### src/rtl/branch_detect_unit_pkg.sv
// Shared definitions for the MEM-stage branch resolver.
//   - br_type_e     : encodings of the 2-bit branch class carried down the pipe
//   - DEFAULT_CNT_W : default width of the branch statistics counters
package branch_detect_unit_pkg;

    typedef enum logic [1:0] {
        BR_NONE = 2'b00,
        BR_BEQ  = 2'b01,
        BR_BNE  = 2'b10,
        BR_BLTZ = 2'b11
    } br_type_e;

    localparam int DEFAULT_CNT_W = 16;

endpackage

### src/rtl/branch_sat_counter.sv
// Saturating up-counter with enable and synchronous active-high reset.
// Once the count reaches all-ones it holds there instead of wrapping.
//
// Ports:
//   i_clk    : clock, state updates on the rising edge
//   i_rst    : synchronous active-high reset, wins over i_en
//   i_en     : count one step on this edge (ignored when saturated)
//   o_count  : current count value
module branch_sat_counter #(
    parameter int CNT_W = 16
) (
    input  logic             i_clk,
    input  logic             i_rst,
    input  logic             i_en,
    output logic [CNT_W-1:0] o_count
);

    logic [CNT_W-1:0] r_count;
    logic             w_at_max;

    assign w_at_max = (r_count == {CNT_W{1'b1}});

    always_ff @(posedge i_clk) begin
        if (i_rst) begin
            r_count <= '0;
        end else if (i_en && !w_at_max) begin
            r_count <= r_count + 1'b1;
        end
    end

    assign o_count = r_count;

endmodule

### src/rtl/branch_detect_unit.sv
// MEM-stage branch resolver. Decodes the branch class against the ALU
// Zero/Sign flags into a combinational taken signal (drives PC-source select
// and the IF/ID/EX flush), registers a one-cycle-late flush pulse, and keeps
// saturating counts of resolved and taken branches.
//
// Ports:
//   CLK            : system clock, rising-edge state updates
//   Reset          : synchronous active-high reset, overrides Stall
//   MEM_BranchType : 00 none, 01 beq, 10 bne, 11 bltz
//   MEM_Zero       : ALU result == 0
//   MEM_Sign       : ALU result sign bit
//   Stall          : freezes all registered state
//   Branch         : combinational branch-taken decision
//   Flush_q        : Branch delayed by one (non-stalled) edge
//   BranchCount    : number of resolved branch instructions (saturating)
//   TakenCount     : number of taken branches (saturating)
module branch_detect_unit
    import branch_detect_unit_pkg::*;
#(
    parameter int CNT_W = DEFAULT_CNT_W
) (
    input  logic             CLK,
    input  logic             Reset,
    input  logic [1:0]       MEM_BranchType,
    input  logic             MEM_Zero,
    input  logic             MEM_Sign,
    input  logic             Stall,
    output logic             Branch,
    output logic             Flush_q,
    output logic [CNT_W-1:0] BranchCount,
    output logic [CNT_W-1:0] TakenCount
);

    br_type_e w_br_type;
    logic     w_taken;
    logic     w_is_branch;
    logic     w_cnt_branch_en;
    logic     w_cnt_taken_en;
    logic     r_flush;

    assign w_br_type = br_type_e'(MEM_BranchType);

    // Flags not relevant to the active class are deliberately ignored.
    always_comb begin
        w_taken = 1'b0;
        case (w_br_type)
            BR_NONE: w_taken = 1'b0;
            BR_BEQ:  w_taken = MEM_Zero;
            BR_BNE:  w_taken = ~MEM_Zero;
            BR_BLTZ: w_taken = MEM_Sign;
            default: w_taken = 1'b0;
        endcase
    end

    assign Branch      = w_taken;
    assign w_is_branch = (w_br_type != BR_NONE);

    // Taken implies a real branch class and both counters saturate at the
    // same value, so TakenCount can never overtake BranchCount.
    assign w_cnt_branch_en = ~Stall & w_is_branch;
    assign w_cnt_taken_en  = ~Stall & w_taken;

    always_ff @(posedge CLK) begin
        if (Reset) begin
            r_flush <= 1'b0;
        end else if (!Stall) begin
            r_flush <= w_taken;
        end
    end

    assign Flush_q = r_flush;

    branch_sat_counter #(
        .CNT_W (CNT_W)
    ) u_cnt_branch (
        .i_clk   (CLK),
        .i_rst   (Reset),
        .i_en    (w_cnt_branch_en),
        .o_count (BranchCount)
    );

    branch_sat_counter #(
        .CNT_W (CNT_W)
    ) u_cnt_taken (
        .i_clk   (CLK),
        .i_rst   (Reset),
        .i_en    (w_cnt_taken_en),
        .o_count (TakenCount)
    );

endmodule

### config.mk
export PLATFORM = asap7
export DESIGN_NAME = branch_detect_unit
export DESIGN_NICKNAME = d
export VERILOG_FILES = /design/src/rtl/branch_detect_unit_pkg.sv /design/src/rtl/branch_sat_counter.sv /design/src/rtl/branch_detect_unit.sv
export SDC_FILE = /design/constraint.sdc
export NUM_CORES = 1
export LEC_CHECK = 0
export BUFFER_PORTS_ARGS = -buffer_cell BUFx2_ASAP7_75t_R
export CORE_UTILIZATION = 43
export CORNER = BC
export DETAILED_ROUTE_END_ITERATION = 10
export PLACE_DENSITY = 0.76
export SETUP_SLACK_MARGIN = 5.0
export SLEW_MARGIN = 20
export SYNTH_ARGS = -nofsm -noshare
export SYNTH_HDL_FRONTEND = slang
export SYNTH_SLANG_ARGS = --single-unit
### constraint.sdc
# times in ps, capacitances in fF
create_clock -name CLK -period 352 [get_ports CLK]
set_clock_uncertainty 20 [all_clocks]
set_input_delay 52.8 -clock CLK [delete_from_list [all_inputs] [get_ports CLK]]
set_output_delay 52.8 -clock CLK [all_outputs]
set_load 2 [all_outputs]
Word level (Yosys, flattened, before mapping)
Index checks and enable logic that the tools add are counted.
{ "op_classes": {"bitwise": 4, "n_eq_ne": 5, "n_addsub": 2, "n_reduce_logical": 6, "mux": 1} }
{ "ops": {"columns": ["op", "count"], "rows": [
  ["$add 16x1->16 const B", 2],
  ["$eq 16x16->1 const B", 2],
  ["$eq 2x2->1 const B", 2],
  ["$pmux 1 s4", 1],
  ["$and 1x1->1", 2],
  ["$eq 2x1->1 const B", 1],
  ["$logic_and 1x1->1", 2],
  ["$logic_not 1->1", 2],
  ["$logic_not 2->1", 1],
  ["$not 1->1", 2],
  ["$reduce_bool 2->1", 1]
]} }
{ "word_totals": {"input_bits": 7, "register_bits": 33, "elab_cells": 21} }

Logic depth before layout (Yosys ltp)
Gate-level depths: netlist (run 1).
{ "logic_depth": {"depth_word": 4, "mapped_depth": 6, "depth_no_buf": 5} }

By module
From an unflattened synthesis (run 1), not the netlist that was laid out.
{ "hier_totals": {"cells_unflattened": 226, "area_unflattened_um2": 27.746} }
{ "modules_own_cells": {"columns": ["module", "cells_each", "instances", "area_per_inst_um2", "seq_area_each_um2"], "rows": [
  ["branch_sat_counter", 106, 2, 13.209, 4.666],
  ["branch_detect_unit", 14, 1, 1.327, 0.292]
]} }

Least setup slack after synthesis (run 1)
Ideal clock, no wire load.
{ "synth_timing": {"kind": "reg-to-reg", "start": "reg u_cnt_taken.r_count[10] (netlist: u_cnt_taken.o_count[10])", "end": "reg u_cnt_taken.r_count[5] (netlist: u_cnt_taken.o_count[5])", "synth_period_minus_slack_ps": 223.8, "required_ps": 316.8, "path_stages_with_launch": 7, "arrival_ps": 188.5, "path_buffers": 1, "path_slack_ps": 128.2, "path_cell_list": "DFFHQNx1 > OR5x1 > OR4x1 > AND4x2 > BUFx6f > NAND3x2 > AND3x2"} }
{ "synth_via": {"elab_chain_cells": 3} }
{ "synth_rtl": {"columns": ["item", "line_no", "text"], "rows": [
  ["start, declared", "branch_sat_counter.sv:18", "logic [CNT_W-1:0] r_count;"],
  ["start signal, assigned", "branch_sat_counter.sv:27", "r_count <= r_count + 1'b1;"],
  ["$eq 16x16->1", "branch_sat_counter.sv:21", "assign w_at_max = (r_count == {CNT_W{1'b1}});"],
  ["$logic_not 1->1", "branch_sat_counter.sv:26", "end else if (i_en && !w_at_max) begin"],
  ["$logic_and 1x1->1", "branch_sat_counter.sv:26", null]
]} }
Every way passes these cells.
A chain may end at the register's enable or synchronous reset.

Worst setup path after layout (run 1)
Ends and elaborated chain as after synthesis.

==> reports/metrics.cfg, run 1 <==
[setup_path]
path_cells=OR5x1 -> OR4x1 -> AND4x2 -> NAND3x2 -> AND3x2
critPathMaxStageDelay_ps=50
worst_path_max_delay_cell=DFFHQNx1
crit_fanout=15
worstPathArrival_ps=245
critPathRequiredTime_ps=364
crit_type=reg -> reg
cp_top_family=simple AND/OR/NAND/NOR gates
cp-start-kind=register
end_kind=register
critical_path_buf_inv_count=0

[grt]
busiest_layer=M2
grt-ovfl-total=0
grt_first_pass_wirelength_um=799
grtUsagem3=0.1227
m2_usage=0.1387
grt_max_degree=28
grt_pass1_vias=1855
grt_use_m4=0.02320
grt_usage=0.06448

[floorplanning]
die_w_um=9.733
die_h_um=9.733
rows=28
start_util=0.4437
design.core.area_sq_um=57.97
die_area_sq_um=94.73
io_pins=41

[placed_design]
place_area_sq_um=29.90
post-dp-hpwl_um=373
routabilityCongestion=0.5437
portBuffers=40

[final_layout]
utilization=0.5267
antenna_cells=0
nets=258
drive_gt1_frac=0.3492
n_fill_cell=335
finalInstanceArea_sq_um=30.53
synthToLayoutAreaGrowth_pct=18.71

[power]
pwr-share-seq=0.585
clkPwrFrac=0.327
p_sw_frac=0.2642
comb_power_share=0.088
peakVddDrop_uv=1623
p_per_area_nw_per_um2=8121
intPower_mw=0.1824
p_leak_nw=18.52
p_sw_mw=0.06550

[sta]
setup_tns_ps=0
worst_slew_pin_slew_ps=134.5
hold_viol=0
setup_viol=0
slew_headroom=0.5796
fin_crit_sh=0.6632
slew_viol_final=0
fmax_mhz=4284
rsz0062_at_grt=no
period_needed_ps=233.4

[synthesis]
synth.distinct_cells=31
synth_cells=208
synthFlopType=DFFHQNx1
ys_ff_latch=33
yosysWarnings=1
avgSynthCellArea_sq_um=0.1236
synthesis.area_sq_um=25.72
seq_area_frac_synth=0.3741
async_flop_share=0
synth_fp_nets=215

[clocking]
clockRootBuffer=BUFx2
cts_max_level=2
numCtsBuffers=5
cts_setup_buffers=0
cts_tree=built
cts.path.max_buffers=2
numClockSinks=33
clk_pin_slew_ps=24
clkLatencyLatePin_ps=38
hold_buffers=0
ctsResizeCount=0

[routing]
first_pass_iters=3
via_count=1902
drt-initial-drc-count=23
postRouteAntennaNets=0
drc=0
wirelength_um=480
wire_per_inst_um=1.558
viasPerCell=6.175

[run]
maxCapViolCount=0

[min_path]
hp-class=in -> reg

[run_status]
status=completed

==> synthesized netlist by cell type (5+ instances only) <==
library cell	count	area (sq um)
AND2x2	10	0.8748
AND3x1	16	1.400
AO21x1	11	0.9623
AOI21x1	5	0.5832
DFFHQNx1	33	9.623
INVx1	43	1.881
NAND2x1	5	0.4374
NOR2x1	14	1.225
OA21x2	5	0.5103
OR2x2	6	0.5249
OR3x1	11	0.9623
OR4x1	9	0.9185
XNOR2x2	7	1.123
==> layer usage <==
metal,wire length [um],up-vias
M4,32,28
M1,-,781
M5,23,0
M6,0,0
M7,0,-
M2,204,1009
M3,219,84
==> final cells by class <==
cell class | instances | area, sq um | share of cell area
multi-input combinational | 128 | 13.85 | 0.4537
clock buffer | 7 | 0.5540 | 0.01815
inverter | 43 | 1.881 | 0.06160
sequential | 33 | 9.623 | 0.3152
clock inverter | 1 | 0.07290 | 0.002388
tap | 56 | 1.633 | 0.05349
timing repair buffer | 40 | 2.916 | 0.09551
==> placed cells by master, fill, tap and decap left out, types with 2 or more instances in the layout <==
| cell type | netlist | layout |
|---|---|---|
| BUFx2 | 3 | 46 |
| INVx1 | 43 | 43 |
| DFFHQNx1 | 33 | 33 |
| AND3x1 | 16 | 16 |
| NOR2x1 | 14 | 14 |
| OR3x1 | 11 | 11 |
| AO21x1 | 11 | 11 |
| AND2x2 | 10 | 10 |
| OR4x1 | 9 | 9 |
| XNOR2x2 | 7 | 7 |
| OR2x2 | 6 | 6 |
| AOI21x1 | 5 | 5 |
| OA21x2 | 5 | 5 |
| NAND2x1 | 5 | 5 |
| AOI211x1 | 4 | 4 |
| OR5x1 | 3 | 3 |
| AND4x2 | 3 | 3 |
| AO31x2 | 3 | 3 |
| OAI21x1 | 3 | 3 |
| OR4x2 | 2 | 2 |
| NOR3x1 | 2 | 2 |
==> logic make-up after synthesis <==
logic type | share of synthesized area
buf+inv | 0.08730
flops | 0.3741
compound gates | 0.1604
simple gates | 0.3345
xor+xnor | 0.04365
==> flip-flops by register name, summed over array words and instances (netlist names) <==
| signal | count |
|---|---|
| u_cnt_branch.o_count | 16 |
| u_cnt_taken.o_count | 16 |
| Flush_q | 1 |
==> metrics by stage <==
step	instances	power (mW)	setup slack [ps]	hold slack [ps]
after floorplan	208	0.1676	128.2	17.23
after detailed placement	300	0.1728	114.6	19.49
final	308	0.2479	118.6	10.33
after global routing	308	0.2543	112.7	9.725
after global placement	300	0.1725	116.0	19.20
after CTS	308	0.2486	120.7	9.812
==> path summary, 6_finish.rpt <==
| check | endpoint | startpoint | depth (start not counted) | slack, ps |
|---|---|---|---|---|
| setup / recovery | u_cnt_taken.o_count[5]$_SDFFE_PP0P_ | u_cnt_taken.o_count[10]$_SDFFE_PP0P_ | 5 | 119 |
| hold / removal | u_cnt_branch.o_count[15]$_SDFFE_PP0P_ | Reset | 2 | 10 |
| setup reg to reg | u_cnt_taken.o_count[5]$_SDFFE_PP0P_ | u_cnt_taken.o_count[10]$_SDFFE_PP0P_ | 5 | 119 |
| hold reg to reg | u_cnt_branch.o_count[5]$_SDFFE_PP0P_ | u_cnt_branch.o_count[5]$_SDFFE_PP0P_ | 1 | 20 |
==> power groups by stage <==
stage / Combinational, mW / Clock (mW) / Sequential [mW]
2_1_floorplan: 0.0172 / 0 / 0.150
4_1_cts: 0.0221 / 0.0816 / 0.145
3_5_place_dp: 0.0220 / 0 / 0.151
6_report: 0.0218 / 0.0812 / 0.145
5_1_grt: 0.0229 / 0.0862 / 0.145
3_3_place_gp: 0.0218 / 0 / 0.151
(Power assumes the default switching activity.)
==> inputs of run 2 (changes only) <==
--- a/config.mk
+++ b/config.mk
@@ -5,11 +5,12 @@
 export SDC_FILE = /design/constraint.sdc
 export NUM_CORES = 1
 export LEC_CHECK = 0
+export ABC_AREA = 1
 export BUFFER_PORTS_ARGS = -buffer_cell BUFx2_ASAP7_75t_R
 export CORE_UTILIZATION = 43
 export CORNER = BC
 export DETAILED_ROUTE_END_ITERATION = 10
-export PLACE_DENSITY = 0.76
+export PLACE_DENSITY = 0.75
 export SETUP_SLACK_MARGIN = 5.0
 export SLEW_MARGIN = 20
 export SYNTH_ARGS = -nofsm -noshare
==> constraint.sdc (replaced) <==
# times in ps, capacitances in fF
create_clock -name CLK -period 230 [get_ports CLK]
set_clock_uncertainty 20 [all_clocks]
set_input_delay 34.5 -clock CLK [delete_from_list [all_inputs] [get_ports CLK]]
set_output_delay 34.5 -clock CLK [all_outputs]
set_load 2 [all_outputs]
==> run 2 against run 1 <==
Compared with the run above:
- synthesized area grew 36%
- via count grew 26%
- worst setup slack lost 98 ps
- final cell count grew 32%
- sequential cell count is the same
- core utilization shrank 2.1 points
- routed wire length grew 28%
- global-route usage is essentially flat
- clock power grew 95%
- maximum frequency grew 12%
- non-clock buffer count grew 6
- critical path type unchanged
- largest power group unchanged
==> reports/metrics.cfg, run 2 <==
[synthesis]
synth_cells=295
seq_area_frac_synth=0.2748
yosysTopAreaCell=DFFHQNx1
synth.most_common_cell=NOR2x1
synthFlopType=DFFHQNx1
synth_top_area_share=0.2748
ys_ff_latch=33
synth_fp_nets=302
synthesis.area_sq_um=35.02
synth.distinct_cells=24
yosysWarnings=1
synth_commonest_cells=44 x NOR2x1, 42 x NAND2x1, 37 x INVx1
avgSynthCellArea_sq_um=0.1187
ys_top_cells_by_area=DFFHQNx1 27%, NOR2x1 11%, AOI21x1 11%
async_flop_share=0

[sta]
slew_headroom=0.6341
rsz0062_at_grt=no
setup_tns_ps=0
slew_viol_final=0
setup_viol=0
fmax_mhz=4784
setup_slack_ps=20.97
hold_viol=0
period_needed_ps=209.0
worst_slew_pin_slew_ps=117.1
fin_crit_sh=0.9088
hold_ws_ps=12.49

[min_path]
min-delay-start=Stall
hold-path-cell-count=4
hp-class=in -> reg
min_to=Flush_q$_SDFFE_PP0N_

[grt]
grt_usage=0.06423
grt_max_degree=22
grt-ovfl-total=0
grt_pass1_vias=2405
grt_first_pass_wirelength_um=1023

[routing]
route.m3.wl_um=299
wl_m4_um=58
wire_per_inst_um=1.510
wl_m2_um=241
wirelength_um=616
via_count=2394
drt-initial-drc-count=15
postRouteAntennaNets=0
drc=0
first_pass_iters=2
viasPerCell=5.868

[setup_path]
reg2reg_slack_ps=21
ff2ff_path_depth=8
reg2reg_from=u_cnt_taken.o_count[0]$_SDFFE_PP0P_
r2r-end=u_cnt_taken.o_count[11]$_SDFFE_PP0P_
crit_fanout=5
critPathRequiredTime_ps=236
cp-start-kind=register
end_kind=register
crit_type=reg -> reg
worstPathArrival_ps=215

[final_layout]
nets=348
synthToLayoutAreaGrowth_pct=15.24
layout.cells.non_filler=408
utilization=0.5053
drive_gt1_frac=0.3129
final_cell_mix=45 x BUFx2, 44 x NOR2x1, 42 x NAND2x1
n_fill_cell=454
antenna_cells=0
mostFrequentLayoutCell=BUFx2
finalInstanceArea_sq_um=40.36

[clocking]
clkLatencyLatePin_ps=38
numClockSinks=33
hold_buffers=0
numCtsBuffers=5
cts_max_level=2
ctsResizeCount=0
clockRootBuffer=BUFx2
cts_setup_buffers=0
cts.path.max_buffers=2
clk_pin_slew_ps=25
cts_tree=built

[placed_design]
post-place-ws_ps=21.46
routabilityCongestion=0.5562
portBuffers=40
post-dp-hpwl_um=496.7
numPlacedInstances=400
place_area_sq_um=39.53

[power]
peakVddDrop_uv=3581
p_leak_nw=23.73
p_per_area_nw_per_um2=10890
total_power_mw=0.4397

[floorplanning]
die_area_sq_um=121.5
rows=33
die_h_um=11.02
start_util=0.4385
io_pins=41
die_w_um=11.02
design.core.area_sq_um=79.87

[run_status]
status=completed

[run]
maxCapViolCount=0

## run 2: cell families after synthesis
family,share of synthesized area
flops,0.2748
buf+inv,0.1012
simple gates,0.4097
xor+xnor,0.02789
compound gates,0.1865
## run 2: how the worst max path moves through the flow
| stage | depth (start not counted) | from | slack (ps) | endpoint |
|---|---|---|---|---|
| 2_1_floorplan | 8 | u_cnt_taken.o_count[0]$_SDFFE_PP0P_ | 32 | u_cnt_taken.o_count[8]$_SDFFE_PP0P_ |
| 3_3_place_gp | 7 | u_cnt_taken.o_count[0]$_SDFFE_PP0P_ | 23 | u_cnt_taken.o_count[14]$_SDFFE_PP0P_ |
| 3_5_place_dp | 7 | u_cnt_taken.o_count[0]$_SDFFE_PP0P_ | 21 | u_cnt_taken.o_count[14]$_SDFFE_PP0P_ |
| 4_1_cts | 8 | u_cnt_taken.o_count[0]$_SDFFE_PP0P_ | 22 | u_cnt_taken.o_count[11]$_SDFFE_PP0P_ |
| 5_1_grt | 8 | u_cnt_taken.o_count[0]$_SDFFE_PP0P_ | 14 | u_cnt_taken.o_count[11]$_SDFFE_PP0P_ |
| 6_report | 8 | u_cnt_taken.o_count[0]$_SDFFE_PP0P_ | 21 | u_cnt_taken.o_count[11]$_SDFFE_PP0P_ |
## run 2: cell type report
cell class,instances,area [sq um],share of cell area
Sequential cell,33,9.623,0.2384
Inverter,53,2.624,0.06503
Clock buffer,8,0.8311,0.02059
Tap cell,66,1.925,0.04769
Multi-Input combinational cell,202,21.86,0.5415
Timing Repair Buffer,46,3.499,0.08671
## run 2: layer usage
metal,vias up,GRT usage,part of all wire
M1,995,-,-
M2,1257,0.1356,0.39
M3,118,0.1351,0.49
M4,24,0.02497,0.094
M5,0,0.01502,0.026
M6,0,0,0
M7,-,0,0
## run 2: where the power goes
part	switching (mW)	internal [mW]	leakage, nW
logic	0.0364	0.0223	17.7
clock network	0.0789	0.0793	0.620
registers	0.00365	0.219	5.43
total	0.119	0.321	23.7
## run 2: worst max-delay path, cell delays in order (launching register included)
cell and delay [ps]:
DFFHQNx1 55, NOR2x2 18, NAND2x1 26, NOR2x2 22, INVx1 17, OAI21x1 10
NAND2x1 10, NAND2x1 8, AOI21x1 9
==> inputs of run 3 (changes only) <==
--- a/config.mk
+++ b/config.mk
@@ -10,7 +10,9 @@
 export CORE_UTILIZATION = 43
 export CORNER = BC
 export DETAILED_ROUTE_END_ITERATION = 10
-export PLACE_DENSITY = 0.75
+export GPL_ROUTABILITY_DRIVEN = 0
+export PLACE_DENSITY = 0.72
+export RECOVER_POWER = 25
 export SETUP_SLACK_MARGIN = 5.0
 export SLEW_MARGIN = 20
 export SYNTH_ARGS = -nofsm -noshare
==> run 3 against run 2 <==
Compared with the run above:
- clock power hardly changed
- sequential cell count is the same
- critical endpoint unchanged
- largest cell class unchanged
- die area is the same
- register-to-register slack improved by 2 ps
==> reports/metrics.cfg, run 3 (synthesis gave the netlist of run 2 again) <==
[placed_design]
numPlacedInstances=402
post-dp-hpwl_um=500.8
portBuffers=40

[power]
comb_power_share=0.133
p_per_area_nw_per_um2=10860
p_sw_frac=0.2687
pwr-share-seq=0.508
p_sw_mw=0.1177
intPower_mw=0.3202
p_leak_nw=23.82
clkPwrFrac=0.360
peakVddDrop_uv=2699

[routing]
via_count=2361
wirelength_um=614
drc=0
wire_per_inst_um=1.498
first_pass_iters=3
postRouteAntennaNets=0
viasPerCell=5.759
drt-initial-drc-count=27

[grt]
grtUsagem3=0.1361
grt_pass1_vias=2369
grt_usage=0.06585
grt-ovfl-total=0
m2_usage=0.1452
grt_use_m4=0.02464
grt_first_pass_wirelength_um=1055
busiest_layer=M2
grt_max_degree=22

[clocking]
cts_max_level=2
cts_setup_buffers=0
clockRootBuffer=BUFx2
numCtsBuffers=5
ctsResizeCount=0
clkLatencyLatePin_ps=38
clk_pin_slew_ps=25
cts.path.max_buffers=2
numClockSinks=33
cts_tree=built
hold_buffers=0

[min_path]
hp-class=in -> reg
min-delay-start=Stall

[floorplanning]
start_util=0.4385
io_pins=41
die_area_sq_um=121.5
design.core.area_sq_um=79.87
rows=33
die_h_um=11.02
die_w_um=11.02

[setup_path]
cp_top_family=simple AND/OR/NAND/NOR gates
path_cells=NOR2x2 -> NAND2x1 -> NOR2x2 -> INVx1 -> OAI21x1 -> NAND2x1 -> NAND2x1 -> AOI21x1
reg2reg_from=u_cnt_taken.o_count[0]$_SDFFE_PP0P_
critPathMostFrequentCell=NAND2x1
worstPathArrival_ps=213
reg2reg_slack_ps=23
cp-start-kind=register
worst_path_max_delay_cell=DFFHQNx1
critical_path_buf_inv_count=1
r2r-end=u_cnt_taken.o_count[11]$_SDFFE_PP0P_
critPathRequiredTime_ps=236
worstSetupStartpoint=u_cnt_taken.o_count[0]$_SDFFE_PP0P_
ff2ff_path_depth=8
crit_end=u_cnt_taken.o_count[11]$_SDFFE_PP0P_
end_kind=register
cp.depth=8
critPathMaxStageDelay_ps=54
crit_type=reg -> reg
crit_fanout=5

[sta]
hold_viol=0
slew_headroom=0.6369
worst_slew_pin_slew_ps=116.2
fin_crit_sh=0.9006
period_needed_ps=207.1
setup_viol=0
setup_tns_ps=0
slew_viol_final=0
rsz0062_at_grt=no
fmax_mhz=4828
hold_ws_ps=12.20

[final_layout]
n_fill_cell=460
drive_gt1_frac=0.2965
antenna_cells=0
multiInputGateArea_sq_um=21.80
seqCellArea_sq_um=9.623
nets=350
layout.cells.non_filler=410
synthToLayoutAreaGrowth_pct=15.11
utilization=0.5047
final_cell_mix=45 x NOR2x1, 45 x BUFx2, 43 x INVx1

[run]
maxCapViolCount=0

[run_status]
status=completed

run 3: through the flow:
| stage | total power [mW] | setup slack (ps) | cell area (sq um) |
|---|---|---|---|
| 6_report | 0.4380 | 22.86 | 40.31 |
| 3_3_place_gp | 0.2903 | 24.95 | 39.64 |
| 5_1_grt | 0.4513 | 16.02 | 40.31 |
| 3_5_place_dp | 0.2904 | 22.69 | 39.64 |
| 4_1_cts | 0.4412 | 24.59 | 40.47 |
| 2_1_floorplan | 0.2799 | 31.88 | 35.02 |
run 3: final cells by class:
| type | count | area share |
|---|---|---|
| Inverter | 53 | 0.06257 |
| Timing Repair Buffer | 48 | 0.08969 |
| Sequential cell | 33 | 0.2387 |
| Tap cell | 66 | 0.04774 |
| Clock buffer | 8 | 0.02061 |
| Multi-Input combinational cell | 202 | 0.5407 |
run 3: worst min path at each step:
| stage | end | depth (start not counted) | slack [ps] |
|---|---|---|---|
| detailed placement | u_cnt_branch.o_count[15]$_SDFFE_PP0P_ | 1 | 17 |
| global placement | u_cnt_branch.o_count[15]$_SDFFE_PP0P_ | 1 | 16 |
| finish | Flush_q$_SDFFE_PP0N_ | 4 | 12 |
| CTS | Flush_q$_SDFFE_PP0N_ | 4 | 12 |
| global route | Flush_q$_SDFFE_PP0N_ | 4 | 11 |
| floorplan | u_cnt_branch.o_count[15]$_SDFFE_PP0P_ | 1 | 15 |
run 3: worst reg2reg max path, stage by stage, from the launching register on:
cell	delay, ps
DFFHQNx1	54
NOR2x2	18
NAND2x1	26
NOR2x2	23
INVx1	17
OAI21x1	10
NAND2x1	10
NAND2x1	8
AOI21x1	9
run 3: power groups by stage:
stage | clock network, mW | registers, mW | logic [mW]
after floorplan | 0 | 0.232 | 0.0477
after global placement | 0 | 0.232 | 0.0586
after detailed placement | 0 | 0.232 | 0.0586
after CTS | 0.159 | 0.223 | 0.0588
after global routing | 0.167 | 0.223 | 0.0613
final | 0.157 | 0.222 | 0.0581
run 3: layer usage:
layer	up-vias	routed length [um]
M7	-	0
M6	0	0
M5	0	15
M4	23	49
M3	85	301
M2	1254	248
M1	999	-
